File: config.mk
export PLATFORM = asap7
export DESIGN_NAME = cmd_out_stream_arbiter
export DESIGN_NICKNAME = d
export VERILOG_FILES = /design/src/rtl/cmd_out_stream_arbiter_pkg.sv /design/src/rtl/cmd_out_stream_arbiter_rr_priority_picker.sv /design/src/rtl/cmd_out_stream_arbiter.sv
export SDC_FILE = /design/constraint.sdc
export NUM_CORES = 1
export LEC_CHECK = 0
export ABC_CLOCK_PERIOD_IN_PS = 1255
export CORE_ASPECT_RATIO = 0.9
export CORE_MARGIN = 1
export CORE_UTILIZATION = 29
export CORNER = TC
export CTS_CLUSTER_SIZE = 30
export DETAILED_ROUTE_END_ITERATION = 6
export DONT_BUFFER_PORTS = 1
export HOLD_SLACK_MARGIN = 12.0
export PLACE_DENSITY_LB_ADDON = 0.15
export SLEW_MARGIN = 20
export SYNTH_ARGS = -nofsm -noshare
export SYNTH_HDL_FRONTEND = slang
export SYNTH_SLANG_ARGS = --single-unit
File: constraint.sdc
# times in ps, capacitances in fF
create_clock -name clk -period 1255 [get_ports clk]
set_input_delay 0 -clock clk [delete_from_list [all_inputs] [get_ports clk]]
set_output_delay 0 -clock clk [all_outputs]
set_load 1 [all_outputs]
File: src/rtl/cmd_out_stream_arbiter_pkg.sv
// Shared manager constants and the command-out arbiter state encoding.
package OmpSsManager;

  localparam int ACC_BITS = 4;
  localparam int MAX_ACCS = 16;

  typedef enum logic {
    ARB  = 1'b0,
    XFER = 1'b1
  } arb_state_e;

endpackage

File: src/rtl/cmd_out_stream_arbiter_rr_priority_picker.sv
// Combinational round-robin picker: first set request strictly after `last`, wrapping.
// Built as a double-width masked priority encoder so any queue arbiter can reuse it.
module rr_priority_picker #(
  parameter int NUM_ACCS = OmpSsManager::MAX_ACCS,
  parameter int ACC_BITS = OmpSsManager::ACC_BITS
) (
  input  logic [NUM_ACCS-1:0] req,
  input  logic [ACC_BITS-1:0] last,
  output logic [ACC_BITS-1:0] gnt_idx,
  output logic                gnt_valid
);

  logic [2*NUM_ACCS-1:0] req_dbl;
  int                    start_pos;

  // NOTE: every output of a combinational block gets a default first, otherwise
  // any path that skips an assignment infers a latch.
  always_comb begin
    req_dbl   = {req, req};
    gnt_idx   = '0;
    gnt_valid = 1'b0;
    start_pos = int'(last) + 1;
    if (start_pos >= NUM_ACCS) start_pos = 0;
    // Lower copy is masked below start_pos; the upper copy supplies the wrap.
    // Scanning downward leaves the lowest surviving position in gnt_idx.
    for (int j = 2*NUM_ACCS-1; j >= 0; j--) begin
      if (req_dbl[j] && (j >= start_pos)) begin
        gnt_valid = 1'b1;
        gnt_idx   = ACC_BITS'(j % NUM_ACCS);
      end
    end
  end

endmodule

File: src/rtl/cmd_out_stream_arbiter.sv
// Packet-granular round-robin merge of accelerator command streams into one
// TID-tagged stream, with an enable mask and per-requester packet counters.
module cmd_out_stream_arbiter
  import OmpSsManager::*;
#(
  parameter int NUM_ACCS = 16,
  parameter int ACC_BITS = 4,
  parameter int DATA_W   = 64,
  parameter int CNT_W    = 16
) (
  input  logic                       clk,
  input  logic                       rstn,
  input  logic [NUM_ACCS*DATA_W-1:0] acc_TDATA,
  input  logic [NUM_ACCS-1:0]        acc_TVALID,
  input  logic [NUM_ACCS-1:0]        acc_TLAST,
  output logic [NUM_ACCS-1:0]        acc_TREADY,
  input  logic [NUM_ACCS-1:0]        acc_enable,
  output logic [DATA_W-1:0]          outStream_TDATA,
  output logic                       outStream_TVALID,
  output logic [3:0]                 outStream_TID,
  output logic                       outStream_TLAST,
  input  logic                       outStream_TREADY,
  input  logic [ACC_BITS-1:0]        cnt_sel,
  output logic [CNT_W-1:0]           cnt_value,
  output logic                       busy
);

  arb_state_e          state_q, state_d;
  logic [ACC_BITS-1:0] grant_q, last_grant_q, pick_idx;
  logic                pick_valid;
  logic [NUM_ACCS-1:0] req;
  logic                out_ready, xfer_hs, xfer_last;

  logic [DATA_W-1:0]   out_data_q;
  logic                out_valid_q, out_last_q;
  logic [ACC_BITS-1:0] out_tid_q;
  logic [CNT_W-1:0]    cnt_q [NUM_ACCS];

  // The mask only matters here, so it is effectively sampled in ARB alone.
  assign req = acc_TVALID & acc_enable;

  rr_priority_picker #(
    .NUM_ACCS (NUM_ACCS),
    .ACC_BITS (ACC_BITS)
  ) u_picker (
    .req       (req),
    .last      (last_grant_q),
    .gnt_idx   (pick_idx),
    .gnt_valid (pick_valid)
  );

  assign out_ready = !out_valid_q || outStream_TREADY;
  assign xfer_hs   = (state_q == XFER) && acc_TVALID[grant_q] && out_ready;
  assign xfer_last = xfer_hs && acc_TLAST[grant_q];

  // NOTE: sequential state is written with non-blocking assignments so every
  // register samples pre-edge values, independent of block ordering.
  always_ff @(posedge clk or negedge rstn) begin
    if (!rstn) state_q <= ARB;
    else       state_q <= state_d;
  end

  always_comb begin
    state_d = state_q;
    case (state_q)
      ARB:     if (pick_valid) state_d = XFER;
      XFER:    if (xfer_last)  state_d = ARB;
      default: state_d = ARB;
    endcase
  end

  always_comb begin
    acc_TREADY = '0;
    busy       = 1'b0;
    if (state_q == XFER) begin
      acc_TREADY[grant_q] = out_ready;
      busy                = 1'b1;
    end
  end

  // last_grant starts at the top index so requester 0 wins the first arbitration.
  always_ff @(posedge clk or negedge rstn) begin
    if (!rstn) begin
      grant_q      <= '0;
      last_grant_q <= ACC_BITS'(NUM_ACCS-1);
    end else begin
      if ((state_q == ARB) && pick_valid) grant_q <= pick_idx;
      if (xfer_last) last_grant_q <= grant_q;
    end
  end

  // One-entry slice: holds while stalled, reloads on the same edge it drains.
  always_ff @(posedge clk or negedge rstn) begin
    if (!rstn) begin
      out_valid_q <= 1'b0;
      out_data_q  <= '0;
      out_last_q  <= 1'b0;
      out_tid_q   <= '0;
    end else if (xfer_hs) begin
      out_valid_q <= 1'b1;
      out_data_q  <= acc_TDATA[int'(grant_q)*DATA_W +: DATA_W];
      out_last_q  <= acc_TLAST[grant_q];
      out_tid_q   <= grant_q;
    end else if (outStream_TREADY) begin
      out_valid_q <= 1'b0;
    end
  end

  // NOTE: the counter array is small debug state that must read zero after
  // reset, so unlike a RAM it is reset explicitly.
  always_ff @(posedge clk or negedge rstn) begin
    if (!rstn) begin
      for (int i = 0; i < NUM_ACCS; i++) cnt_q[i] <= '0;
    end else if (xfer_last && (cnt_q[grant_q] != '1)) begin
      cnt_q[grant_q] <= cnt_q[grant_q] + 1'b1;
    end
  end

  assign cnt_value = (int'(cnt_sel) < NUM_ACCS) ? cnt_q[cnt_sel] : '0;

  assign outStream_TDATA  = out_data_q;
  assign outStream_TVALID = out_valid_q;
  assign outStream_TLAST  = out_last_q;
  assign outStream_TID    = 4'(out_tid_q);

endmodule
; After elaboration in Yosys (flattened, before gate mapping)
; Cells that the tools add are included.
[word_totals]
reg_bits = 335
latchBits = 0
mem_bits_rw = 0
mem_bits_ro = 0
in_bits = 1079
output_inout_bits = 103
wordCells = 199
memories = 0
[classes]
n_addsub = 2
mul = 0
div = 0
order_cmp = 38
eq_ne = 1
n_shift = 1
n_mux = 87
n_bitwise = 5
reduce_logical = 42
[op_table]
columns = cell, n
row1 = $shiftx 1024x11->64, 1
row2 = $ge 6x32->1 const A, 16
row3 = $bwmux 256, 1
row4 = $ge 5x32->1 const A, 8
row5 = $bmux 16 s4, 2
row6 = $ge 4x32->1 const A, 4
row7 = $mux 4, 32
row8 = $mux 16, 6
row9 = $demux 16 s4, 1
row10 = $ge 3x32->1 const A, 2
row11 = $mux 1, 40
row12 = $logic_and 1x1->1, 39
row13 = $and 16x16->16, 2
row14 = $ge 1x32->1 const A, 1
row15 = $ge 2x32->1 const A, 1
row16 = $ge 32x6->1 const B, 1
row17 = $mux 32, 1
row18 = $add 16x1->16 const B, 1
row19 = $ne 16x16->1 const B, 1
row20 = $ge 5x5->1 const B, 2
row21 = $not 4->5, 2
row22 = $bmux 1 s4, 2
row23 = $add 4x1->5 const B, 1
row24 = $lt 4x5->1 const B, 1
row25 = 8 further kinds, 8

; Logic depth before layout (Yosys ltp)
; Gate-level depths: netlist (run 1).
[logic_depth]
ltp_word = 39
mapped_depth = 15
depth_no_buf = 9

; Modules after synthesis
; A second synthesis (run 1) with hierarchy kept.
[unflattened]
cells_unflattened = 4559
area_unflattened_um2 = 491.579
[modules_own_cells]
columns = mod, n_inst, cells_per_inst, area_per_inst_um2, seq_area_each_um2
row1 = cmd_out_stream_arbiter, 1, 4443, 480.528, 126.992
row2 = rr_priority_picker, 1, 116, 11.052, 0.000

; Worst setup path before layout (run 1)
; Ideal clock, no wire load.
[synth_timing]
path_type = reg-to-reg
start = reg grant_q[0]
end = reg cnt_q[206] in the netlist's numbering
setup_ps = 18.8
arrival_time_ps = 447.8
t_required_ps = 1236.2
path_slack_ps = 788.4
path_stages_with_launch = 15
n_path_buf = 6
synth_period_minus_slack_ps = 466.6
path_cell_list = DFFASRHQNx1 > BUFx3 > BUFx3 > BUFx3 > OA211x2 > OR3x1 > AND3x1 > OR4x1 > BUFx3 > BUFx6f > OR3x1 > AO21x2 > BUFx4f > NAND2x1 > OA21x2
[synth_between]
elab_chain_cells = 6
elab_cells_between_ends = 20
cone_classes = add/sub: 1 / order compare: 2 / eq/ne: 1 / mux: 10 / bitwise: 1 / reduce/logical: 5
[synth_lines]
columns = item, line
row1 = start: declaration, cmd_out_stream_arbiter.sv:29  ; logic [ACC_BITS-1:0] grant_q, last_grant_q, pick_idx;
row2 = start signal: assignment, cmd_out_stream_arbiter.sv:87  ; if ((state_q == ARB) && pick_valid) grant_q <= pick_idx;
row3 = $not 4->5 (not written as such) / $bmux 1 s4 (equally long branches), "cmd_out_stream_arbiter.sv:114, cmd_out_stream_arbiter.sv:115, cmd_out_stream_arbiter.sv:53"
row4 = $bmux 16 s4 (tied with other cells), "cmd_out_stream_arbiter.sv:114, cmd_out_stream_arbiter.sv:115"
row5 = $mux 16 (not written as such) (tied with other cells) (2 in series), "cmd_out_stream_arbiter.sv:114, cmd_out_stream_arbiter.sv:115"
row6 = $add 16x1->16 (tied with other cells), cmd_out_stream_arbiter.sv:115  ; cnt_q[grant_q] <= cnt_q[grant_q] + 1'b1;
row7 = $bwmux 256 / $logic_and 1x1->1 (equally long branches), "cmd_out_stream_arbiter.sv:115, cmd_out_stream_arbiter.sv:114"
row8 = end signal: indexed assignment, cmd_out_stream_arbiter.sv:115
row9 = end: declaration, cmd_out_stream_arbiter.sv:37  ; logic [CNT_W-1:0] cnt_q [NUM_ACCS];
; Several ways; a longest one is shown, not always the timed one. The select of a mux whose other input is x is not followed.
; A chain may end at the register's enable or synchronous reset.

; Worst setup path in the final report (run 1)
[layout_timing]
start = reg grant_q[0]
end = reg cnt_q[62] in the netlist's numbering
; The elaborated chain is that of the path after synthesis.

==> PnR_summary.wiki, run 1 <==
{| class="wikitable"
! Metric !! Value
|-
| Fraction of power spent switching nets || 45.9%
|-
| Number of DRC violations after detailed-routing iteration 0 || 1,471
|-
| Worst clock skew || 10.7 ps
|-
| Switching power of the nets || 1.55 mW
|-
| Critical path destination || cnt_q[62]$_DFFE_PN0P_
|-
| Relative slew slack || 1.03%
|-
| Crit path launch type || flip-flop
|-
| Clock Latency Late Sink || 88 ps
|-
| Start-to-end type of the worst setup path || reg -> reg
|-
| R2r setup slk || 427 ps
|-
| Proportion of register bits with asynchronous set or reset after synthesis || 100%
|-
| Share of the yosys chip area belonging to registers || 25.9%
|-
| Critical Path, Cell by Cell || BUFx3 -> BUFx6f -> OA211x2 -> OR3x1 -> AND3x1 -> OR4x1 -> OR3x1 -> AO21x1 -> BUFx3 -> NAND2x1 -> OA21x2
|-
| Number of input and output port buffers inserted || 0
|-
| Clk pwr share || 9.4%
|-
| Final non-filler cell total || 5,339
|-
| Signed area change from the synthesized netlist to the final layout || 9.22%
|-
| Share of final-layout standard cells stronger than drive strength 1 || 33.6%
|-
| Total power || 3.38 mW
|-
| Yosys Warn Count || 1
|-
| Number of ports placed on the die boundary || 1,182
|-
| Mapped Area || 491 µm²
|-
| Number of DRC violations after detailed routing || 0
|-
| Core ar. || 0.00168 mm²
|-
| Maximum resistive drop on vdd || 2.61 mV
|-
| Maximum number of pins on one net before global-route repair || 159
|-
| Clock transition at the registers of the reported paths || 18 ps
|-
| Width of the chip || 45.4 µm
|-
| Max Clock Freq || 1210 MHz
|-
| CTS tree || done
|-
| Netlist cell types || 39
|-
| First-pass GRT wire length || 31,600 µm
|-
| Dominant register cell in the synthesized netlist || DFFASRHQNx1_ASAP7_75t_R
|-
| Share of the clock period used by the worst path || 66.0%
|-
| Kind of end point of the critical path || flip-flop
|-
| Count of state elements after synthesis || 335
|-
| FILL cells || 8,621
|-
| Buffer and inverter count on the worst path || 3
|-
| Maximum number of buffers from clock root to sink || 3
|-
| Std cell rows || 144
|-
| Comb pwr share || 72.1%
|-
| WP data required || 1319 ps
|-
| Final count of pins violating max slew || 0
|-
| Transition at the pin with the smallest max-transition slack || 317 ps
|-
| Total overflow reported by the global router || 0
|-
| Critical path origin || grant_q[0]$_DFFE_PN0P_
|-
| Via count || 46,100
|-
| Worst setup slack after placement || 457 ps
|-
| Initial standard-cell utilization of the core || 29.2%
|-
| Worst-path fanout max || 107
|-
| Leakage || 411 nW
|-
| Endpoints failing setup || 0
|-
| Post-DR vias/cell || 8.63
|-
| Final Util || 31.8%
|-
| Proportion of power drawn by flip-flops and latches || 18.5%
|-
| # H-tree levels || 1
|-
| Endpoints failing hold || 0
|-
| Max_cap viols || 0
|-
| Die height || 41.0 µm
|-
| Die area || 0.00186 mm²
|-
| Number of cell instances on the worst register-to-register path || 11
|-
| Number of global-route vias before repair || 38,400
|-
| Setup repair after global routing missed its margin || no
|-
| Final nets || 6,042
|-
| Reg-to-Reg Start || grant_q[0]$_DFFE_PN0P_
|-
| Mapped Cells || 4,543
|-
| Slowest-stage cell, CP || OR4x1_ASAP7_75t_R
|-
| Placed Cells || 4,870
|-
| Family of cells with the greatest summed delay on the critical path || simple AND/OR/NAND/NOR gates
|-
| Arrival time worst endpoint || 891 ps
|-
| Final worst-path setup slack || 427 ps
|-
| Syn_area_per_cell || 0.108 µm²
|-
| Post-route ant nets || 0
|-
| Path class of the lowest-slack min-delay path || in -> reg
|-
| Final period demand of the worst path || 828 ps
|-
| Result of the run || finished clean
|-
| TritonCTS Buffers || 22
|-
| Largest incremental delay on the critical path || 117 ps
|-
| ANT cells || 0
|-
| Setup TNS || 0 ps
|-
| Crit Reg-Reg Endpoint || cnt_q[62]$_DFFE_PN0P_
|-
| Placed wire-length estimate || 18,900 µm
|-
| Total internal power || 1.83 mW
|-
| RePlAce Congestion || 0.688
|-
| TritonCTS Sinks || 335
|-
| TritonRoute pass-1 iters || 4
|-
| PD cells || 6300 mW/mm²
|-
| Average wire per standard cell || 4.63 µm
|-
| Library cell used as clock root buffer || BUFx16f_ASAP7_75t_R
|-
| Total wire length || 24,700 µm
|-
| All-layer global routing usage || 15.0%
|-
| Critical path depth || 11
|}
## routing by layer
metal	global-route usage (%)	wire, µm
M7	0	4
M5	7.93	2290
M3	24.6	9560
M4	10.4	4080
M2	31.7	8650
M6	0.686	127
## logic make-up after synthesis
family                    share of synthesized area [%]
DFF                                                25.9
buffers and inverters                              13.6
AOI/OAI and AO/OA                                  29.0
other                                           0.00891
and+or+nand+nor                                    31.0
xor gates and xnor gates                          0.555
## through the flow
stage	cell area, µm²	hold slack [ps]
after floorplan	506	-26.7
after global placement	488	-17.6
after detailed placement	489	-17.8
after CTS	531	12.3
after global routing	536	17.9
final	536	21.0
## synth_stat cells, types with 2 or more instances
cell,n,share of area [%]
NAND2x1_ASAP7_75t_R,1005,18
AO32x1_ASAP7_75t_R,5,0.12
XNOR2x2_ASAP7_75t_R,7,0.23
INVx2_ASAP7_75t_R,3,0.036
AO21x1_ASAP7_75t_R,93,1.7
BUFx2_ASAP7_75t_R,341,5.1
AND2x2_ASAP7_75t_R,42,0.75
BUFx6f_ASAP7_75t_R,16,0.48
INVx1_ASAP7_75t_R,772,6.9
OA211x2_ASAP7_75t_R,716,17
DFFASRHQNx1_ASAP7_75t_R,335,26
BUFx4f_ASAP7_75t_R,12,0.29
OR2x2_ASAP7_75t_R,8,0.14
AO22x1_ASAP7_75t_R,3,0.080
AND3x1_ASAP7_75t_R,214,3.8
OA21x2_ASAP7_75t_R,357,7.4
AO221x1_ASAP7_75t_R,13,0.39
AOI21x1_ASAP7_75t_R,2,0.048
AOI211x1_ASAP7_75t_R,3,0.11
BUFx3_ASAP7_75t_R,38,0.68
XOR2x2_ASAP7_75t_R,10,0.33
BUFx12f_ASAP7_75t_R,3,0.16
AO21x2_ASAP7_75t_R,9,0.19
OAI21x1_ASAP7_75t_R,72,1.7
NOR2x1_ASAP7_75t_R,49,0.87
OA33x2_ASAP7_75t_R,2,0.059
OR4x1_ASAP7_75t_R,45,0.94
AND4x1_ASAP7_75t_R,19,0.39
OR3x1_ASAP7_75t_R,338,6.0
NOR3x1_ASAP7_75t_R,2,0.065
## worst reg2reg max path: stages (launching register included)
cell	delay, ps
DFFASRHQNx1_ASAP7_75t_R	83
BUFx3_ASAP7_75t_R	73
BUFx6f_ASAP7_75t_R	87
OA211x2_ASAP7_75t_R	145
OR3x1_ASAP7_75t_R	31
AND3x1_ASAP7_75t_R	31
OR4x1_ASAP7_75t_R	118
OR3x1_ASAP7_75t_R	50
AO21x1_ASAP7_75t_R	71
BUFx3_ASAP7_75t_R	61
NAND2x1_ASAP7_75t_R	32
OA21x2_ASAP7_75t_R	24
## layout by cell type (no fill, tap or decap), types with 3 or more instances in the layout
master	count
AND2x2_ASAP7_75t_R	42
AND3x1_ASAP7_75t_R	214
AND4x1_ASAP7_75t_R	19
AO21x1_ASAP7_75t_R	93
AO21x2_ASAP7_75t_R	9
AO221x1_ASAP7_75t_R	13
AO22x1_ASAP7_75t_R	3
AO32x1_ASAP7_75t_R	5
AOI211x1_ASAP7_75t_R	3
BUFx10_ASAP7_75t_R	4
BUFx16f_ASAP7_75t_R	3
BUFx2_ASAP7_75t_R	419
BUFx24_ASAP7_75t_R	33
BUFx3_ASAP7_75t_R	28
BUFx6f_ASAP7_75t_R	11
DFFASRHQNx1_ASAP7_75t_R	335
INVx1_ASAP7_75t_R	769
INVx2_ASAP7_75t_R	3
INVx3_ASAP7_75t_R	3
INVx4_ASAP7_75t_R	5
NAND2x1_ASAP7_75t_R	1005
NOR2x1_ASAP7_75t_R	49
OA211x2_ASAP7_75t_R	716
OA21x2_ASAP7_75t_R	357
OAI21x1_ASAP7_75t_R	72
OR2x2_ASAP7_75t_R	8
OR3x1_ASAP7_75t_R	338
OR4x1_ASAP7_75t_R	45
TIEHIx1_ASAP7_75t_R	335
XNOR2x2_ASAP7_75t_R	7
XOR2x2_ASAP7_75t_R	10
## layout make-up
| type | instances | area, µm² | area share (%) |
|---|---|---|---|
| clock inverter | 11 | 1.52 | 0.283 |
| tie | 335 | 14.7 | 2.73 |
| tap | 361 | 10.5 | 1.96 |
| clock buffer | 28 | 10.1 | 1.88 |
| sequential | 335 | 127 | 23.7 |
| multi-input combinational | 3022 | 297 | 55.4 |
| timing repair buffer | 472 | 41.1 | 7.66 |
| inverter | 775 | 34.1 | 6.36 |
## how the worst min path moves through the flow
stage                        start                               to  slack, ps  cells after the start
floorplan                     rstn      last_grant_q[0]$_DFFE_PN1P_        -27                      0
global placement              rstn     outStream_TID[1]$_DFFE_PN0P_        -18                      0
detailed placement            rstn     outStream_TID[1]$_DFFE_PN0P_        -18                      0
CTS                 acc_TDATA[335]  outStream_TDATA[15]$_DFFE_PN0P_         12                      7
global route        acc_TDATA[855]  outStream_TDATA[23]$_DFFE_PN0P_         18                      7
finish              acc_TDATA[766]  outStream_TDATA[62]$_DFFE_PN0P_         21                      7
## state kept, by name, indices dropped and copies added, names as in the netlist
signal and count:
outStream_TDATA 64, grant_q 4, outStream_TID 4, outStream_TLAST 1, state_q 1, cnt_q 256
last_grant_q 4, outStream_TVALID 1
## power by group through the flow
| stage | Combinational [mW] | Clock, mW | Sequential [mW] |
|---|---|---|---|
| after floorplan | 1.87 | 0 | 0.609 |
| after global placement | 2.18 | 0 | 0.634 |
| after detailed placement | 2.19 | 0 | 0.630 |
| after CTS | 2.38 | 0.323 | 0.624 |
| after global routing | 2.52 | 0.333 | 0.631 |
| final | 2.43 | 0.319 | 0.624 |
## what timing repair did
item / CTS / global route
hold buffers: 418 / 0
setup buffers: 0 / 0
hold endpoints to repair: 251 / 0
No activity file was read; power rests on OpenSTA's default activity.
==> run 2: changes to the inputs <==
--- a/config.mk
+++ b/config.mk
@@ -5,7 +5,7 @@
 export SDC_FILE = /design/constraint.sdc
 export NUM_CORES = 1
 export LEC_CHECK = 0
-export ABC_CLOCK_PERIOD_IN_PS = 1255
+export ABC_CLOCK_PERIOD_IN_PS = 690
 export CORE_ASPECT_RATIO = 0.9
 export CORE_MARGIN = 1
 export CORE_UTILIZATION = 29
==> constraint.sdc (replaced) <==
# times in ps, capacitances in fF
create_clock -name clk -period 690 [get_ports clk]
set_input_delay 0 -clock clk [delete_from_list [all_inputs] [get_ports clk]]
set_output_delay 0 -clock clk [all_outputs]
set_load 1 [all_outputs]
==> PnR_summary.wiki, run 2 (same netlist as run 1, synthesis figures left out) <==
{| class="wikitable"
! Metric !! Value
|-
| Maximum resistive drop on vdd || 4.74 mV
|-
| Most used cells in the layout excluding fill and tap cells || 1,005 x NAND2x1_ASAP7_75t_R, 769 x INVx1_ASAP7_75t_R, 716 x OA211x2_ASAP7_75t_R, 513 x BUFx2_ASAP7_75t_R, 357 x OA21x2_ASAP7_75t_R
|-
| Critical path origin || grant_q[1]$_DFFE_PN0P_
|-
| Maximum number of buffers from clock root to sink || 3
|-
| Library cell used as clock root buffer || BUFx16f_ASAP7_75t_R
|-
| Width of the chip || 45.4 µm
|-
| M2 wire length || 8880 µm
|-
| Most common cell after layout, fill and taps aside || NAND2x1_ASAP7_75t_R
|-
| Number of DRC violations after detailed routing || 0
|-
| Critical Path, Cell by Cell || BUFx6f -> BUFx8 -> BUFx4f -> NAND2x1 -> BUFx2 -> OA211x2 -> BUFx2 -> OR3x1 -> BUFx2 -> AND3x1 -> BUFx2 -> OAI21x1 -> BUFx2 -> OA21x2 -> BUFx2
|-
| Number of DRC violations after detailed-routing iteration 0 || 1,493
|-
| Average wire per standard cell || 4.57 µm
|-
| Endpoints failing setup || 0
|-
| Max Clock Freq || 1450 MHz
|-
| CTS tree || done
|-
| Setup repair after global routing missed its margin || no
|-
| First-pass GRT wire length || 32,100 µm
|-
| Worst-path fanout max || 131
|-
| Final Util || 32.7%
|-
| Arrival time worst endpoint || 755 ps
|-
| Number of cell instances on the worst register-to-register path || 15
|-
| Cell repeated most along the worst path || BUFx2_ASAP7_75t_R
|-
| TritonCTS Sinks || 335
|-
| Placed Cells || 4,927
|-
| WL M3 || 9500 µm
|-
| Crit Reg-Reg Endpoint || outStream_TDATA[39]$_DFFE_PN0P_
|-
| Largest incremental delay on the critical path || 95 ps
|-
| TritonCTS Buffers || 24
|-
| Start-to-end type of the worst setup path || reg -> reg
|-
| Reg-to-Reg Start || grant_q[1]$_DFFE_PN0P_
|-
| Relative slew slack || 7.37%
|-
| Share of the clock period used by the worst path || 99.7%
|-
| Endpoints failing hold || 0
|-
| Number of ports placed on the die boundary || 1,182
|-
| Result of the run || finished clean
|-
| Worst clock skew || 16.7 ps
|-
| Max_cap viols || 0
|-
| Std cell rows || 144
|-
| Crit path launch type || flip-flop
|-
| Initial standard-cell utilization of the core || 29.2%
|-
| Wire length on M4 || 4170 µm
|-
| Number of input and output port buffers inserted || 0
|-
| Final count of pins violating max slew || 0
|-
| Maximum number of pins on one net before global-route repair || 159
|-
| Final nets || 6,193
|-
| Total power || 6.32 mW
|-
| Transition at the pin with the smallest max-transition slack || 296 ps
|-
| # H-tree levels || 1
|-
| Final period demand of the worst path || 688 ps
|-
| Number of global-route vias before repair || 38,700
|-
| PD cells || 11,500 mW/mm²
|-
| WP data required || 757 ps
|-
| Core ar. || 0.00168 mm²
|-
| Top register by number of flip-flops || cnt_q
|-
| FILL cells || 8,729
|-
| Final non-filler cell total || 5,493
|-
| Via count || 46,900
|-
| Total wire length || 25,100 µm
|-
| All-layer global routing usage || 15.3%
|-
| Post-DR vias/cell || 8.54
|-
| Post-CTS Setup Inserts || 0
|-
| Clock transition at the registers of the reported paths || 16 ps
|-
| Critical path destination || outStream_TDATA[39]$_DFFE_PN0P_
|-
| TritonRoute pass-1 iters || 4
|-
| Total overflow reported by the global router || 0
|-
| Placed wire-length estimate || 19,700 µm
|-
| Total non-filler cell area in the finished layout || 551 µm²
|-
| Die area || 0.00186 mm²
|-
| Share of final-layout standard cells stronger than drive strength 1 || 35.6%
|-
| Setup TNS || 0 ps
|-
| Path class of the lowest-slack min-delay path || in -> reg
|-
| Signed area change from the synthesized netlist to the final layout || 12.2%
|-
| Number of flip-flops under the largest register name || 256
|-
| ANT cells || 0
|-
| Slowest-stage cell, CP || BUFx4f_ASAP7_75t_R
|-
| RePlAce Congestion || 0.711
|-
| Placed inst area || 495 µm²
|-
| Kind of end point of the critical path || flip-flop
|-
| Post-route ant nets || 0
|-
| Leakage || 431 nW
|-
| R2r setup slk || 2 ps
|-
| Die height || 41.0 µm
|-
| Clock Latency Late Sink || 95 ps
|}
==> run 2: cell type report <==
class | instances | area [µm²] | area share [%]
tie | 335 | 14.7 | 2.66
tap | 361 | 10.5 | 1.91
sequential | 335 | 127 | 23.0
inverter | 775 | 34.1 | 6.19
timing repair buffer | 621 | 53.2 | 9.65
multi-input combinational | 3022 | 297 | 54.0
clock buffer | 32 | 11.4 | 2.07
clock inverter | 12 | 2.90 | 0.527
==> run 2: metal layers <==
| metal | part of all wire, % | GRT usage, % |
|---|---|---|
| M7 | 0 | 0 |
| M6 | 0.38 | 0.529 |
| M5 | 9.8 | 8.49 |
| M4 | 17 | 10.9 |
| M3 | 38 | 24.3 |
| M2 | 35 | 32.5 |
==> run 2: how the worst min path moves through the flow <==
| stage | start | end | slack, ps | cells past startpoint |
|---|---|---|---|---|
| 6_report | acc_TDATA[289] | outStream_TDATA[33]$_DFFE_PN0P_ | 17 | 7 |
| 5_1_grt | acc_TDATA[289] | outStream_TDATA[33]$_DFFE_PN0P_ | 20 | 7 |
| 4_1_cts | acc_TDATA[112] | outStream_TDATA[48]$_DFFE_PN0P_ | 12 | 7 |
| 3_5_place_dp | rstn | outStream_TID[1]$_DFFE_PN0P_ | -17 | 0 |
| 3_3_place_gp | rstn | outStream_TID[0]$_DFFE_PN0P_ | -18 | 0 |
| 2_1_floorplan | rstn | last_grant_q[0]$_DFFE_PN1P_ | -27 | 0 |
==> run 2: critical path: cells and delay by family (launching register included) <==
family,cells,cell delay [ps]
AO/OA/AOI/OAI,3,66
AND/OR/NAND/NOR,3,63
flip-flops,1,67
buffers and inverters,9,339
==> run 2: stage by stage <==
step	worst slack [ps]	hold slack [ps]
6_report	1.90	17.0
3_3_place_gp	76.9	-17.9
5_1_grt	1.19	20.3
4_1_cts	36.2	12.2
3_5_place_dp	71.5	-17.1
2_1_floorplan	223	-26.7
==> run 2: timing repair <==
| action | 4_1_cts | 5_1_grt |
|---|---|---|
| setup endpoints to repair | 0 | 3 |
| hold endpoints to repair | 199 | 0 |
| hold buffers | 513 | 0 |
==> run 2: where the power goes <==
| part | switching (mW) | internal (mW) |
|---|---|---|
| sequential | 0.205 | 0.935 |
| combinational | 2.42 | 2.11 |
| clock | 0.262 | 0.384 |
| total | 2.89 | 3.43 |
==> run 3: changes to the inputs <==
==> constraint.sdc (replaced) <==
# times in ps, capacitances in fF
create_clock -name clk -period 690 [get_ports clk]
set_input_delay 0 -clock clk [delete_from_list [all_inputs] [get_ports clk]]
set_output_delay 0 -clock clk [all_outputs]
set_load 10 [all_outputs]
==> PnR_summary.wiki, run 3 (same netlist as run 1, synthesis figures left out) <==
{| class="wikitable"
! Metric !! Value
|-
| Most used cells in the layout excluding fill and tap cells || 1,005 x NAND2x1_ASAP7_75t_R, 769 x INVx1_ASAP7_75t_R, 716 x OA211x2_ASAP7_75t_R, 485 x BUFx2_ASAP7_75t_R, 357 x OA21x2_ASAP7_75t_R
|-
| Total wire length || 25,100 µm
|-
| ANT cells || 0
|-
| Average wire per standard cell || 4.60 µm
|-
| Post-CTS Setup Inserts || 0
|-
| Library cell used as clock root buffer || BUFx16f_ASAP7_75t_R
|-
| Transition at the pin with the smallest max-transition slack || 310 ps
|-
| Width of the chip || 45.4 µm
|-
| Core ar. || 0.00168 mm²
|-
| Signed area change from the synthesized netlist to the final layout || 11.4%
|-
| Maximum number of buffers from clock root to sink || 3
|-
| RePlAce Congestion || 0.696
|-
| TritonCTS Sinks || 335
|-
| Number of DRC violations after detailed-routing iteration 0 || 1,336
|-
| Number of global-route vias before repair || 38,900
|-
| Via count || 46,900
|-
| PD cells || 11,900 mW/mm²
|-
| Top register by number of flip-flops || cnt_q
|-
| Switching power of the nets || 3.10 mW
|-
| Worst-path fanout max || 51
|-
| Final worst-path setup slack || 21.8 ps
|-
| Std cell rows || 144
|-
| Leakage || 427 nW
|-
| Kind of end point of the critical path || flip-flop
|-
| WP data required || 760 ps
|-
| Endpoints failing setup || 0
|-
| Share of final-layout standard cells stronger than drive strength 1 || 35.1%
|-
| Final nets || 6,156
|-
| Final count of pins violating max slew || 0
|-
| Number of input and output port buffers inserted || 0
|-
| Comb pwr share || 72.6%
|-
| Endpoints failing hold || 0
|-
| Proportion of power drawn by flip-flops and latches || 17.5%
|-
| Crit path launch type || flip-flop
|-
| # H-tree levels || 1
|-
| Clk pwr share || 9.9%
|-
| Path class of the lowest-slack min-delay path || in -> async
|-
| Most common cell after layout, fill and taps aside || NAND2x1_ASAP7_75t_R
|-
| Arrival time worst endpoint || 738 ps
|-
| TritonCTS Buffers || 24
|-
| Fraction of power spent switching nets || 47.5%
|-
| Total overflow reported by the global router || 0
|-
| Number of flip-flops under the largest register name || 256
|-
| Number of ports placed on the die boundary || 1,182
|-
| Worst setup slack after placement || 66.8 ps
|-
| First-pass GRT wire length || 32,000 µm
|-
| Clock transition at the registers of the reported paths || 15 ps
|-
| Maximum number of pins on one net before global-route repair || 159
|-
| Final period demand of the worst path || 668 ps
|-
| Max_cap viols || 0
|-
| Post-DR vias/cell || 8.61
|-
| Hold buffer count at CTS || 486
|-
| Placed wire-length estimate || 19,600 µm
|-
| Total power || 6.53 mW
|-
| Worst clock skew || 13.7 ps
|-
| Die height || 41.0 µm
|-
| Setup TNS || 0 ps
|-
| CTS tree || done
|-
| Share of the clock period used by the worst path || 96.8%
|-
| Start-to-end type of the worst setup path || reg -> reg
|-
| Die area || 0.00186 mm²
|-
| Maximum resistive drop on vdd || 4.27 mV
|-
| All-layer global routing usage || 15.2%
|-
| Result of the run || finished clean
|-
| Relative slew slack || 3.04%
|-
| Total internal power || 3.43 mW
|-
| Max Clock Freq || 1500 MHz
|-
| Post-route ant nets || 0
|-
| Clock Latency Late Sink || 94 ps
|-
| Initial standard-cell utilization of the core || 29.2%
|-
| Setup repair after global routing missed its margin || no
|-
| Number of DRC violations after detailed routing || 0
|-
| TritonRoute pass-1 iters || 5
|}
[run 3: per-stage QoR]
step                      hold WS, ps  util, %  instances  instance area (µm²)
after CTS                        12.4     32.3       5446                  544
after floorplan                 -26.7        -       4877                  506
after detailed placement        -16.7     29.4       4917                  495
after global placement          -17.0     29.3       4915                  494
after global routing             18.2     32.5       5455                  547
final                            12.9     32.5       5455                  547
[run 3: layer usage]
layer | share of wire, % | wire, µm | GRT usage (%)
M7 | 0 | 0 | 0
M3 | 39 | 9750 | 25.1
M5 | 9.1 | 2280 | 7.81
M4 | 16 | 4080 | 10.5
M6 | 0.55 | 139 | 0.752
M2 | 35 | 8820 | 32.4
[run 3: power groups by stage]
stage	sequential, mW	combinational [mW]	clock, mW
final	1.14	4.74	0.648
after global routing	1.15	4.91	0.676
after CTS	1.14	4.67	0.658
after detailed placement	1.15	4.24	0
after global placement	1.16	4.24	0
after floorplan	1.11	3.65	0
[run 3: worst paths after layout]
kind                            slack [ps]  cells after the start                         from                              end
worst max-delay path                    22                     11       grant_q[1]$_DFFE_PN0P_           cnt_q[222]$_DFFE_PN0P_
worst min-delay path                    13                      6                         rstn  outStream_TDATA[46]$_DFFE_PN0P_
worst max register to register          22                     11       grant_q[1]$_DFFE_PN0P_           cnt_q[222]$_DFFE_PN0P_
worst min register to register          57                      1  outStream_TLAST$_DFFE_PN0P_      outStream_TLAST$_DFFE_PN0P_
max in group asynchronous              429                      9                         rstn           cnt_q[157]$_DFFE_PN0P_
min in group clk                        19                      7               acc_TDATA[321]   outStream_TDATA[1]$_DFFE_PN0P_
[run 3: critical path, stage by stage, from the launching register on]
cell	delay, ps
DFFASRHQNx1_ASAP7_75t_R	68
BUFx10_ASAP7_75t_R	36
OR2x2_ASAP7_75t_R	73
BUFx6f_ASAP7_75t_R	41
NOR2x1_ASAP7_75t_R	15
OR4x1_ASAP7_75t_R	19
AND4x1_ASAP7_75t_R	44
AND3x1_ASAP7_75t_R	45
AND4x1_ASAP7_75t_R	80
AO21x2_ASAP7_75t_R	58
BUFx6f_ASAP7_75t_R	32
OA21x2_ASAP7_75t_R	44
[run 3: final cells by class]
type | count | area (µm²)
inverter | 775 | 34.1
sequential | 335 | 127
multi-input combinational | 3022 | 297
clock inverter | 9 | 1.84
fill | 8750 | 1140
tap | 361 | 10.5
tie | 335 | 14.7
timing repair buffer | 584 | 49.7
clock buffer | 34 | 11.9
